**src/rtl/arbitro_pop_ctrl.sv**
```systemverilog
// arbitro_pop_ctrl: weighted round-robin pop scheduler for the VC0/VC1 FIFOs.
// VC0 is preferred for up to VC0_WEIGHT back-to-back grants while VC1 waits.
// Either downstream almost-full flag blocks every pop. The read data lands one
// cycle after a pop, so the pop is registered into pop_delay_VCx for the mux.
// Optional feature: define ARB_STARVE_GUARD_EN to force a VC1 grant once VC1
// has waited STARVE_LIMIT eligible cycles.
module arbitro_pop_ctrl #(
    parameter int VC0_WEIGHT   = 4,
    parameter int WCNT_W       = 3,
    parameter int STARVE_LIMIT = 8
) (
    input  logic       clk,
    input  logic       reset,
    input  logic       VC0_empty,
    input  logic       VC1_empty,
    input  logic       D0_almost_full,
    input  logic       D1_almost_full,
    output logic       VC0_pop,
    output logic       VC1_pop,
    output logic       pop_delay_VC0,
    output logic       pop_delay_VC1,
    output logic [1:0] arb_state,
    output logic       starve_flag
);

    typedef enum logic [1:0] {
        IDLE    = 2'b00,
        GNT_VC0 = 2'b01,
        GNT_VC1 = 2'b10,
        HOLD    = 2'b11
    } state_t;

    localparam logic [WCNT_W-1:0] WMAX = WCNT_W'(VC0_WEIGHT);

    state_t            state_q, state_d;
    logic [WCNT_W-1:0] wcnt_q, wcnt_d;
    logic              pd0_q, pd1_q;
    logic              hold;
    logic              starve;
    logic              pop0, pop1;

    // The destination of the head entry is unknown until it is read, so
    // either almost-full flag must stall both channels.
    assign hold = D0_almost_full | D1_almost_full;

`ifdef ARB_STARVE_GUARD_EN
    localparam int SCNT_W = $clog2(STARVE_LIMIT + 1);
    localparam logic [SCNT_W-1:0] SLIM = SCNT_W'(STARVE_LIMIT);

    logic [SCNT_W-1:0] scnt_q, scnt_d;

    // Force VC1 on the first eligible cycle after the wait budget is used up.
    assign starve = !reset && (scnt_q == SLIM) && !hold && !VC1_empty;

    // Count eligible cycles in which VC1 waits; saturate at the limit.
    always_comb begin
        scnt_d = scnt_q;
        if (pop1)
            scnt_d = '0;
        else if (!VC1_empty && !hold && (scnt_q != SLIM))
            scnt_d = scnt_q + 1'b1;
    end

    // Starvation counter register.
    always_ff @(posedge clk or posedge reset) begin
        if (reset) scnt_q <= '0;
        else       scnt_q <= scnt_d;
    end
`else
    logic unused_starve_cfg;
    assign unused_starve_cfg = |STARVE_LIMIT;
    assign starve            = 1'b0;
`endif

    // Grant decode: at most one pop, never from an empty FIFO, none under hold.
    always_comb begin
        pop0 = 1'b0;
        pop1 = 1'b0;
        if (!reset && !hold) begin
            if (starve)
                pop1 = 1'b1;
            else if (!VC0_empty && !VC1_empty) begin
                if (wcnt_q < WMAX) pop0 = 1'b1;
                else               pop1 = 1'b1;
            end
            else if (!VC0_empty)
                pop0 = 1'b1;
            else if (!VC1_empty)
                pop1 = 1'b1;
        end
    end

    // Weight counter: frozen under hold, reset whenever VC1 is served or has
    // nothing to send, saturating count of VC0 grants made while VC1 waits.
    always_comb begin
        wcnt_d = wcnt_q;
        if (!hold) begin
            if (pop1 || VC1_empty)
                wcnt_d = '0;
            else if (pop0 && (wcnt_q != WMAX))
                wcnt_d = wcnt_q + 1'b1;
        end
    end

    // Next-state decode; HOLD only matters if there is something to pop.
    always_comb begin
        state_d = IDLE;
        if (hold && (!VC0_empty || !VC1_empty))
            state_d = HOLD;
        else if (pop0)
            state_d = GNT_VC0;
        else if (pop1)
            state_d = GNT_VC1;
    end

    // State, weight counter and read-data-aligned pop registers.
    always_ff @(posedge clk or posedge reset) begin
        if (reset) begin
            state_q <= IDLE;
            wcnt_q  <= '0;
            pd0_q   <= 1'b0;
            pd1_q   <= 1'b0;
        end else begin
            state_q <= state_d;
            wcnt_q  <= wcnt_d;
            pd0_q   <= pop0;
            pd1_q   <= pop1;
        end
    end

    assign VC0_pop       = pop0;
    assign VC1_pop       = pop1;
    assign pop_delay_VC0 = pd0_q;
    assign pop_delay_VC1 = pd1_q;
    assign arb_state     = state_q;
    assign starve_flag   = starve;

endmodule

```
**config.mk**
```make
export PLATFORM = asap7
export DESIGN_NAME = arbitro_pop_ctrl
export DESIGN_NICKNAME = d
export VERILOG_FILES = /design/src/rtl/arbitro_pop_ctrl.sv
export SDC_FILE = /design/constraint.sdc
export NUM_CORES = 1
export LEC_CHECK = 0
export BUFFER_PORTS_ARGS = -buffer_cell BUFx2_ASAP7_75t_R
export CORE_MARGIN = 1
export CORE_UTILIZATION = 30
export CORNER = BC
export DETAILED_ROUTE_END_ITERATION = 7
export PLACE_DENSITY = 0.56
export SLEW_MARGIN = 20
export SYNTH_ARGS = -nofsm -noshare
export SYNTH_HDL_FRONTEND = slang
export SYNTH_SLANG_ARGS = --single-unit
```
**constraint.sdc**
```tcl
# times in ps, capacitances in fF
create_clock -name clk -period 220 [get_ports clk]
set_input_delay 44 -clock clk [delete_from_list [all_inputs] [get_ports clk]]
set_output_delay 44 -clock clk [all_outputs]
set_load 1 [all_outputs]
```
Yosys cells after proc, flatten, opt, wreduce, memory -nomap -nowiden
Index checks and enable logic that the tools add are counted.

storage, ports and cells
  register bits = 7
  input bits = 6
  output and inout bits = 7
  logic and storage cells = 35

operators by class
  add/subtract/negate cells = 1
  $lt $le $gt $ge = 1
  eq/ne operators = 1
  multiplexer cells = 14
  bitwise logic cells = 2
  reductions and logical operators = 12

operators with widths
  operator                                           number
  two-way mux 1 bit                                  9
  two-way mux 2 bit                                  3
  two-way mux 3 bit                                  2
  logical AND 1 bit                                  4
  logical NOT 1 bit                                  4
  adder 3 x 1 -> 3 bit, second input constant        1
  less-than comparator 3 bit, second input constant  1
  != test 3 bit, second input constant               1
  logical OR 1 bit                                   2
  AND reduction 2 bit                                1
  nonzero test 2 bit                                 1
  NOT 1 bit                                          1
  OR 1 bit                                           1

Longest topological paths before layout
Gate-level depths: netlist (run 1).

  word-level depth = 7
  gate-level depth with buffers = 4
  mapped depth without buffers = 4

Worst setup path after synthesis (run 1)
Ideal clock, no wire load.

  path kind = input -> output
  start = in D0_almost_full
  end = out VC1_pop
  arrival = 105.7 ps
  required time = 176.0 ps
  path slack = 70.3 ps
  cell stages on the path = 3
  path buffers = 0
  cell sequence = OR2x2 > OR3x2 > AOI21x1

on the way
  longest elaborated chain between the ends = 4

ends and longest elaborated chain
  what               RTL line  source
  from (decl)        16        input logic D0_almost_full,
  OR 1 bit           44        assign hold = D0_almost_full | D1_almost_full;
  logical NOT 1 bit  n/a
  logical AND 1 bit  79        if (!reset && !hold) begin
  two-way mux 1 bit  79
  to (decl)          19        output logic VC1_pop,

No other way between the ends.

Final worst setup path (run 1)
  start = reg wcnt_q[2]
  end = out VC0_pop

on the way
  longest elaborated chain between the ends = 4

ends and longest elaborated chain
  what                        RTL line  source
  from (decl)                 36        logic [WCNT_W-1:0] wcnt_q, wcnt_d;
  from (signal assigned)      125       wcnt_q <= wcnt_d;
  less-than comparator 3 bit  83        if (wcnt_q < WMAX) pop0 = 1'b1;
  two-way mux 1 bit           83
  two-way mux 1 bit           82        else if (!VC0_empty && !VC1_empty) begin
  two-way mux 1 bit           79
  to (decl)                   18        output logic VC0_pop,

No other way between the ends.

==> results of run 1 <==
-- state kept, by name (all words and copies together) (netlist names) --
name,flops
arb_state,2
pop_delay_VC0,1
pop_delay_VC1,1
wcnt_q,3
-- metal layers --
metal / vias up / track usage
M1: 153 / -
M2: 199 / 0.05224
M3: 29 / 0.05712
M4: 5 / 0.02952
M5: 0 / 0.01335
M6: 0 / 0
M7: - / 0
-- final cells by class --
cell class / count / area, um^2 / share of cell area
Inverter: 9 / 0.3937 / 0.05444
Clock buffer: 4 / 0.2916 / 0.04032
Tie cell: 8 / 0.3499 / 0.04839
Sequential cell: 7 / 2.654 / 0.3669
Timing Repair Buffer: 12 / 0.8894 / 0.1230
Tap cell: 28 / 0.8165 / 0.1129
Multi-Input combinational cell: 18 / 1.837 / 0.2540
-- worst max-delay path: stages (launching register included) --
cell and delay [ps]:
DFFASRHQNx1 53, OR2x2 20, AND4x1 27, BUFx2 16
-- report_power, final --
group          total, mW  switching [mW]  internal [mW]
Sequential        0.0375         0.00192         0.0356
Clock             0.0409          0.0170         0.0239
Combinational     0.0169         0.00925        0.00764
-- synth_stat cells, drive strengths merged --
cell       number  share of area
AO21            3          0.055
OR3             1          0.020
NOR2            1          0.017
OA21            1          0.020
OR4             2          0.040
AND4            1          0.020
TIELO           1         0.0087
OR5             2          0.046
TIEHI           1         0.0087
OR2             2          0.035
BUF             1          0.014
NAND2           1          0.017
AOI21           1          0.023
INV             9          0.078
DFFASRHQN       7           0.53
OAI21           3          0.069
-- metrics by stage --
step | hold WS (ps) | power, mW | instance area (um^2) | worst slack [ps] | std cells
2_1_floorplan | 40.20 | 0.04865 | 5.307 | 70.33 | 43
3_3_place_gp | 42.74 | 0.05520 | 6.940 | 35.81 | 82
3_5_place_dp | 42.86 | 0.05511 | 6.940 | 35.20 | 82
4_1_cts | 32.13 | 0.09569 | 7.232 | 32.77 | 86
5_1_grt | 32.14 | 0.09830 | 7.232 | 28.61 | 86
6_report | 32.42 | 0.09529 | 7.232 | 32.43 | 86
-- kinds of logic after synthesis --
logic type / Yosys count / synth area share
simple gates: 10 / 0.1965
buf+inv: 10 / 0.09249
compound gates: 8 / 0.1676
flops: 7 / 0.5260
other cells: 2 / 0.01734
-- worst paths after layout --
check	slack, ps	endpoint	cells past startpoint	startpoint
hold reg to reg	43	wcnt_q[0]$_DFFE_PP0P_	1	wcnt_q[0]$_DFFE_PP0P_
max in group asynchronous	173	arb_state[1]$_DFF_PP0_	3	reset
setup reg to reg	87	wcnt_q[1]$_DFFE_PP0P_	4	wcnt_q[2]$_DFFE_PP0P_
hold / removal	32	wcnt_q[1]$_DFFE_PP0P_	3	reset
min in group clk	37	wcnt_q[0]$_DFFE_PP0P_	3	VC0_empty
setup / recovery	32	VC0_pop	3	wcnt_q[2]$_DFFE_PP0P_
==> results.txt, run 1 <==
outcome: completed
M2 wire length: 23 um
clk root buf: BUFx2
CP required: 176 ps
Starting Density: 0.3295
top routing layer used: M5
GPL Wtd Cong: 0.4720
most frequent cells in the layout: BUFx2 (15), INVx1 (9), DFFASRHQNx1 (7), TIEHIx1 (7), OAI21x1 (3)
final antenna-violating net count: 0
Worst Path Arrival: 144 ps
io pins: 13
first-pass GRT wire length: 137 um
CTS Hold Buffers Added: 0
vias per std cell: 4.488
CORE AREA: 15.31 um^2
vias in the first global route: 382
commonest non-fill, non-tap cell in the layout: BUFx2
largest net degree at the start of global routing: 9
clock skew: 1.483 ps
Die W: 6.100 um
relative slew slack: 0.8829
FMAX: 5.331 GHz
Ys Warns: 1
final wirelength: 82 um
All-Layer GR Usage: 0.03058
worst slew pin tran: 37.46 ps
Vias: 386
fill count: 88
clock buffer depth: 2
First DRT Iteration DRCs: 3
CTS tree: done
flops & latches, synth: 7
M4 WL: 18 um
CTS buffer count: 3
M3 WL: 36 um
Synth-to-Final Area Change: 43.34%
Worst Path Max Fanout: 4
worst setup path class: flop to output pin
Setup Buffers After CTS: 0
Avg Cell Area, Syn: 0.1364 um^2
FP Rows: 14
port bufs: 11
Skew-Pair Late Insertion Delay: 27 ps
clk sinks: 7
nets: 65
Max Cap Viol: 0
Critical Path Start Type: flop
Leakage: 2.984 nW
antenna cell count: 0
die area: 37.21 um^2
Resize count post-CTS: 0
WL per Instance: 0.9535 um
Final Hold Vio Count: 0
Yosys cell types: 17
power density over the cells: 13180 nW/um^2
max-slew violation count: 0
Clock transition at path regs: 11 ps
H-tree levels: 1
setup_tns: 0 ps
cell count after synthesis: 37
Mapped Area: 5.045 um^2
minimum clock period: 187.6 ps
share of layout cells above drive strength 1: 0.3621
Initial DRT Pass Iterations: 2
GRT Residual Overflow: 0
sequential-to-total area share from yosys stat: 0.5260
# setup viols final: 0
Crit. End Element: output pin
dpl hpwl: 72.70 um
HP Class: input port to async pin
final core occ: 0.4724
RSZ-0062 raised after global routing: false
period utilisation layout: 0.8526
drt drc: 0
Max VDD drop: 0.002975 V
Die Height: 6.100 um
Power figures use the tool's default switching activity.
==> run 2: changes to the inputs <==
==> constraint.sdc (replaced) <==
# times in ps, capacitances in fF
create_clock -name clk -period 220 [get_ports clk]
set_input_delay 22 -clock clk [delete_from_list [all_inputs] [get_ports clk]]
set_output_delay 22 -clock clk [all_outputs]
set_load 1 [all_outputs]
==> results.txt, run 2 (same netlist as run 1, synthesis figures left out) <==
Vias: 404 (+4.7%)
H-tree levels: 1 (unchanged)
CTS tree: done
antenna cell count: 0 (unchanged)
CORE AREA: 15.31 um^2 (unchanged)
clk root buf: BUFx2
FMAX: 6.042 GHz (+13%)
dpl hpwl: 70.30 um (-3.3%)
Resize count post-CTS: 0 (unchanged)
Starting Density: 0.3295 (unchanged)
HP Class: input port to async pin
CP required: 198 ps (+22 ps)
most frequent cells in the layout: BUFx2 (15), INVx1 (9), DFFASRHQNx1 (7), TIEHIx1 (7), OAI21x1 (3)
Max Cap Viol: 0 (unchanged)
nets: 64 (-1.5%)
First DRT Iteration DRCs: 0 (-3)
commonest non-fill, non-tap cell in the layout: BUFx2
max-slew violation count: 0 (unchanged)
setup_tns: 0 ps (unchanged)
Skew-Pair Late Insertion Delay: 28 ps (about the same)
multi-input logic area: 1.837 um^2 (unchanged)
Crit. End Element: output pin
Worst Path Max Fanout: 4 (unchanged)
CP max stage cell: DFFASRHQNx1
die area: 37.21 um^2 (unchanged)
GPL Wtd Cong: 0.4886 (+3.5%)
final antenna-violating net count: 0 (unchanged)
CP cell instances: OR2x2 > AND4x1 > BUFx2
minimum clock period: 165.5 ps (-22.08 ps)
share of layout cells above drive strength 1: 0.3509 (-0.01119)
io pins: 13 (unchanged)
worst setup path class: flop to output pin
register area: 2.654 um^2 (unchanged)
clk sinks: 7 (unchanged)
Initial DRT Pass Iterations: 1 (-1)
critical path's largest stage delay: 52 ps (about the same)
final wirelength: 91 um (+11%)
outcome: completed
All-Layer GR Usage: 0.03697 (+0.006390)
FP Rows: 14 (unchanged)
GRT Residual Overflow: 0 (unchanged)
Area after DPL: 6.853 um^2 (-1.3%)
Worst Path Arrival: 144 ps (about the same)
Top reg by flops: wcnt_q
final hold slack: 6.722 ps (-25.70 ps)
Pwr Total: 0.09573 mW (+0.46%)
CTS buffer count: 3 (unchanged)
Leakage: 2.918 nW (-2.2%)
first-pass GRT wire length: 160 um (+17%)
fill count: 95 (+8.0%)
Final Hold Vio Count: 0 (unchanged)
final instance area: 7.144 um^2 (-1.2%)
drt drc: 0 (unchanged)
largest net degree at the start of global routing: 10 (+1)
relative slew slack: 0.8358 (-0.04716)
Die W: 6.100 um (unchanged)
CTS Hold Buffers Added: 0 (unchanged)
vias per std cell: 4.753 (+5.9%)
Max VDD drop: 0.002220 V (-25%)
clock buffer depth: 2 (unchanged)
Die Height: 6.100 um (unchanged)
Setup Buffers After CTS: 0 (unchanged)
power density over the cells: 13400 nW/um^2 (+1.7%)
Critical Path Start Type: flop
vias in the first global route: 398 (+4.2%)
clock skew: 1.505 ps (+0.02155 ps)
max FFs per register: 3 (unchanged)
worst slew pin tran: 52.55 ps (+15.09 ps)
period utilisation layout: 0.7523 (-0.1003)
# setup viols final: 0 (unchanged)
port bufs: 11 (unchanged)
RSZ-0062 raised after global routing: false
WL per Instance: 1.071 um (+12%)
Clock transition at path regs: 11 ps (about the same)
Synth-to-Final Area Change: 41.61%
run 2: cell count changes in the layout (fill, tap and decap cells not counted):
| cell | change |
|---|---|
| BUFx3 | -1 |
run 2: path summary, 6_finish.rpt:
| check | from | endpoint | slack, ps | cells after the start |
|---|---|---|---|---|
| max | wcnt_q[2]$_DFFE_PP0P_ | VC0_pop | 55 | 3 |
| max in group asynchronous | reset | pop_delay_VC0$_DFF_PP0_ | 201 | 2 |
| min reg2reg | wcnt_q[0]$_DFFE_PP0P_ | wcnt_q[0]$_DFFE_PP0P_ | 44 | 1 |
| min in group clk | VC0_empty | wcnt_q[0]$_DFFE_PP0P_ | 14 | 3 |
| min | reset | wcnt_q[1]$_DFFE_PP0P_ | 7 | 2 |
| max reg2reg | wcnt_q[2]$_DFFE_PP0P_ | wcnt_q[1]$_DFFE_PP0P_ | 87 | 4 |
run 2: critical path, delay by kind of cell (launching register included):
kind          cells  cell delay, ps
simple gates      2              47
buf+inv           1              16
flops             1              52
run 2: layout make-up:
class | instances | share of cell area
Timing Repair Buffer | 11 | 0.1122
Inverter | 9 | 0.05510
Clock buffer | 4 | 0.04082
Multi-Input combinational cell | 18 | 0.2571
Tap cell | 28 | 0.1143
Sequential cell | 7 | 0.3714
Tie cell | 8 | 0.04898
run 2: power breakdown:
group	internal, mW	total (mW)	leakage, nW	switching, mW
combinational	0.00719	0.0165	1.99	0.00926
clock	0.0239	0.0416	0.174	0.0177
sequential	0.0356	0.0376	0.752	0.00205
total	0.0667	0.0957	2.92	0.0291
run 2: routing by layer:
| metal | up-vias | track usage | wire length [um] |
|---|---|---|---|
| M7 | - | 0 | 0 |
| M6 | 0 | 0 | 0 |
| M5 | 0 | 0.02184 | 2 |
| M4 | 7 | 0.03188 | 17 |
| M3 | 35 | 0.07434 | 45 |
| M2 | 211 | 0.05532 | 26 |
| M1 | 151 | - | - |
run 2: metrics by stage:
stage	cells	worst slack (ps)	utilization
finish	85	54.50	0.4667
global route	85	50.16	0.4667
CTS	85	54.59	0.4667
detailed placement	81	78.71	0.4476
global placement	81	79.06	0.4476
floorplan	43	94.69	-
==> run 3: changes to the inputs <==
Settings changed: ABC_AREA set to 1, PLACE_DENSITY 0.56 to 0.55.
Clock period 220 ps to 160 ps, I/O delays scaled along.
==> results.txt, run 3 <==
First DRT Iteration DRCs: 0 (unchanged)
post-synth top area share: 0.4527 (-0.07328)
clock skew: 1.180 ps (-0.3247 ps)
clock network fraction of total power: 0.298 (-0.137)
CP max stage cell: DFFASRHQNx1
Synth async-reset ratio: 1.000 (unchanged)
share of total power in combinational logic: 0.309 (+0.137)
GRT Residual Overflow: 0 (unchanged)
max FFs per register: 3 (unchanged)
relative slew slack: 0.9022 (+0.06647)
critical path's largest stage delay: 45 ps (-7 ps)
nets: 74 (+16%)
Die W: 6.420 um (+5.2%)
clock buffer depth: 2 (unchanged)
cell count after synthesis: 44 (+19%)
commonest non-fill, non-tap cell in the layout: BUFx2
WL per Instance: 1.000 um (-6.6%)
Critical Path Start Type: flop
sequential-to-total area share from yosys stat: 0.4527 (-0.07328)
port bufs: 11 (unchanged)
Leakage: 3.604 nW (+23%)
HP Class: input port to async pin
Int Pwr: 0.1271 mW (+91%)
Ys Warns: 1 (unchanged)
CP most frequent cell: NAND2x1
Avg Cell Area, Syn: 0.1332 um^2 (-2.3%)
Die Height: 6.420 um (+5.2%)
final wirelength: 99 um (+8.8%)
drt drc: 0 (unchanged)
antenna cell count: 0 (unchanged)
CTS buffer count: 3 (unchanged)
Initial DRT Pass Iterations: 1 (unchanged)
Mapped Area: 5.861 um^2 (+16%)
RSZ-0062 raised after global routing: false
post-synth top area cell: DFFASRHQNx1
Yosys cell types: 18 (+1)
period utilisation layout: 0.9333
net switching power: 0.07315 mW (+150%)
worst slew pin tran: 31.28 ps (-21.27 ps)
sw frac: 0.3653 (+0.06172)
most common cell in the synthesized netlist: INVx1
Top reg by flops: wcnt_q
fill count: 111 (+17%)
CTS tree: done
Crit. End Element: output pin
Final Hold Vio Count: 0 (unchanged)
most frequent cells in the layout: BUFx2 (16), INVx1 (9), DFFASRHQNx1 (7), TIEHIx1 (7)
final antenna-violating net count: 0 (unchanged)
flops & latches, synth: 7 (unchanged)
non-filler cells, final: 99 (+16%)
power density over the cells: 24050 nW/um^2 (+80%)
Skew-Pair Late Insertion Delay: 28 ps (about the same)
max-slew violation count: 0 (unchanged)
top cells by area, synth: DFFASRHQNx1 (45%), AOI21x1 (8.0%), OAI21x1 (8.0%)
share of layout cells above drive strength 1: 0.3433 (-0.007594)
CP cell instances: NAND2x1 > NAND2x1 > NOR2x1 > BUFx2
Worst Path Max Fanout: 3 (-1)
power share of the sequential group: 0.393 (about the same)
Starting Density: 0.3102 (-0.01937)
vias per std cell: 4.485 (-5.6%)
H-tree levels: 1 (unchanged)
io pins: 13 (unchanged)
Max VDD drop: 0.004947 V (+120%)
clk root buf: BUFx2
vias in the first global route: 429 (+7.8%)
Synth top cells by count: INVx1 (9), DFFASRHQNx1 (7), AOI21x1 (4), NAND2x1 (4), OAI21x1 (4)
Worst Path Arrival: 133 ps (-10 ps)
CORE AREA: 18.90 um^2 (+23%)
Post-synth top flop: DFFASRHQNx1
FMAX: 6.697 GHz
All-Layer GR Usage: 0.03573 (-0.001241)
Clock transition at path regs: 12 ps (about the same)
# setup viols final: 0 (unchanged)
Pwr Total: 0.2003 mW (+110%)
largest net degree at the start of global routing: 9 (-1)
Vias: 444 (+9.9%)
GPL Wtd Cong: 0.4592 (-6.0%)
CP required: 144 ps (-54 ps)
die area: 41.22 um^2 (+11%)
Max Cap Viol: 0 (unchanged)
outcome: completed
# placed instances: 92 (+14%)
minimum clock period: 149.3 ps
setup_tns: 0 ps (unchanged)
worst setup path class: flop to output pin
first-pass GRT wire length: 171 um (+6.9%)
dpl hpwl: 75.20 um (+7.0%)
FP Rows: 16 (+2)
Resize count post-CTS: 0 (unchanged)
Synth-to-Final Area Change: 42.04%
clk sinks: 7 (unchanged)
==> run 3: changes by cell type after synthesis, sizes merged, moves of 2 or more <==
cell and change:
NOR2 +3, OR2 -2, NAND2 +4, OR4 -2, OR5 -2, AOI21 +3
==> run 3: cell type report <==
class,count,area [um^2],area share
tie,8,0.3499,0.04203
timing repair buffer,14,1.050,0.1261
tap,32,0.9331,0.1121
sequential,7,2.654,0.3187
multi-input combinational,24,2.595,0.3117
clock buffer,4,0.2916,0.03503
inverter,10,0.4520,0.05429
==> run 3: power by group through the flow <==
stage	clock [mW]	sequential, mW	combinational (mW)
final	0.0596	0.0788	0.0619
after global routing	0.0633	0.0797	0.0651
after CTS	0.0597	0.0789	0.0623
after detailed placement	0	0.0805	0.0586
after global placement	0	0.0805	0.0589
after floorplan	0	0.0795	0.0485
==> run 3: critical path, delay by kind of cell, from the launching register on <==
kind / cells / cell delay, ps
flip-flops: 1 / 45
AND/OR/NAND/NOR: 3 / 45
buffers and inverters: 1 / 15
==> run 3: what timing repair did <==
action | CTS | global route
endpoints found under the hold margin | 7 | 0
hold buffers | 1 | 0
setup buffers | 2 | 0
setup endpoints to repair | 1 | 0
==> run 3: kinds of logic after synthesis <==
logic type                Yosys count  synth area share
other                               2           0.01493
and+or+nand+nor                    13            0.2264
AOI/OAI and AO/OA                  10            0.1891
xor gates and xnor gates            1           0.02736
DFF                                 7            0.4527
buffers and inverters              11           0.08955
==> run 3: worst paths after layout <==
kind                                            start                      to  slack, ps  depth (start not counted)
worst max-delay path            wcnt_q[2]$_DFFE_PP0P_                 VC1_pop         11                          4
worst min register to register  wcnt_q[0]$_DFFE_PP0P_   wcnt_q[0]$_DFFE_PP0P_         43                          1
min in group clk                            VC0_empty  arb_state[0]$_DFF_PP0_          8                          4
worst min-delay path                            reset   wcnt_q[1]$_DFFE_PP0P_          7                          3
max in group asynchronous                       reset  arb_state[1]$_DFF_PP0_        140                          3
worst max register to register  wcnt_q[2]$_DFFE_PP0P_   wcnt_q[2]$_DFFE_PP0P_         42                          4
==> run 3: per-layer routing <==
layer / routed length (um) / GRT usage / part of all wire / up-vias
M7: 0 / 0 / 0 / -
M5: 10 / 0.03520 / 0.10 / 0
M2: 37 / 0.06330 / 0.37 / 241
M1: - / - / - / 170
M4: 7 / 0.02222 / 0.071 / 13
M6: 0 / 0 / 0 / 0
M3: 43 / 0.05941 / 0.43 / 20
==> run 3: per-stage QoR <==
stage | cell area, um^2 | utilization | hold slack [ps] | setup slack [ps]
final | 8.325 | 0.4406 | 7.374 | 10.67
after global routing | 8.325 | 0.4406 | 7.091 | 4.474
after CTS | 8.325 | 0.4406 | 7.082 | 11.23
after detailed placement | 7.786 | 0.4120 | 30.33 | 30.63
after global placement | 7.786 | 0.4120 | 30.07 | 31.67
after floorplan | 6.124 | - | 13.55 | 45.58
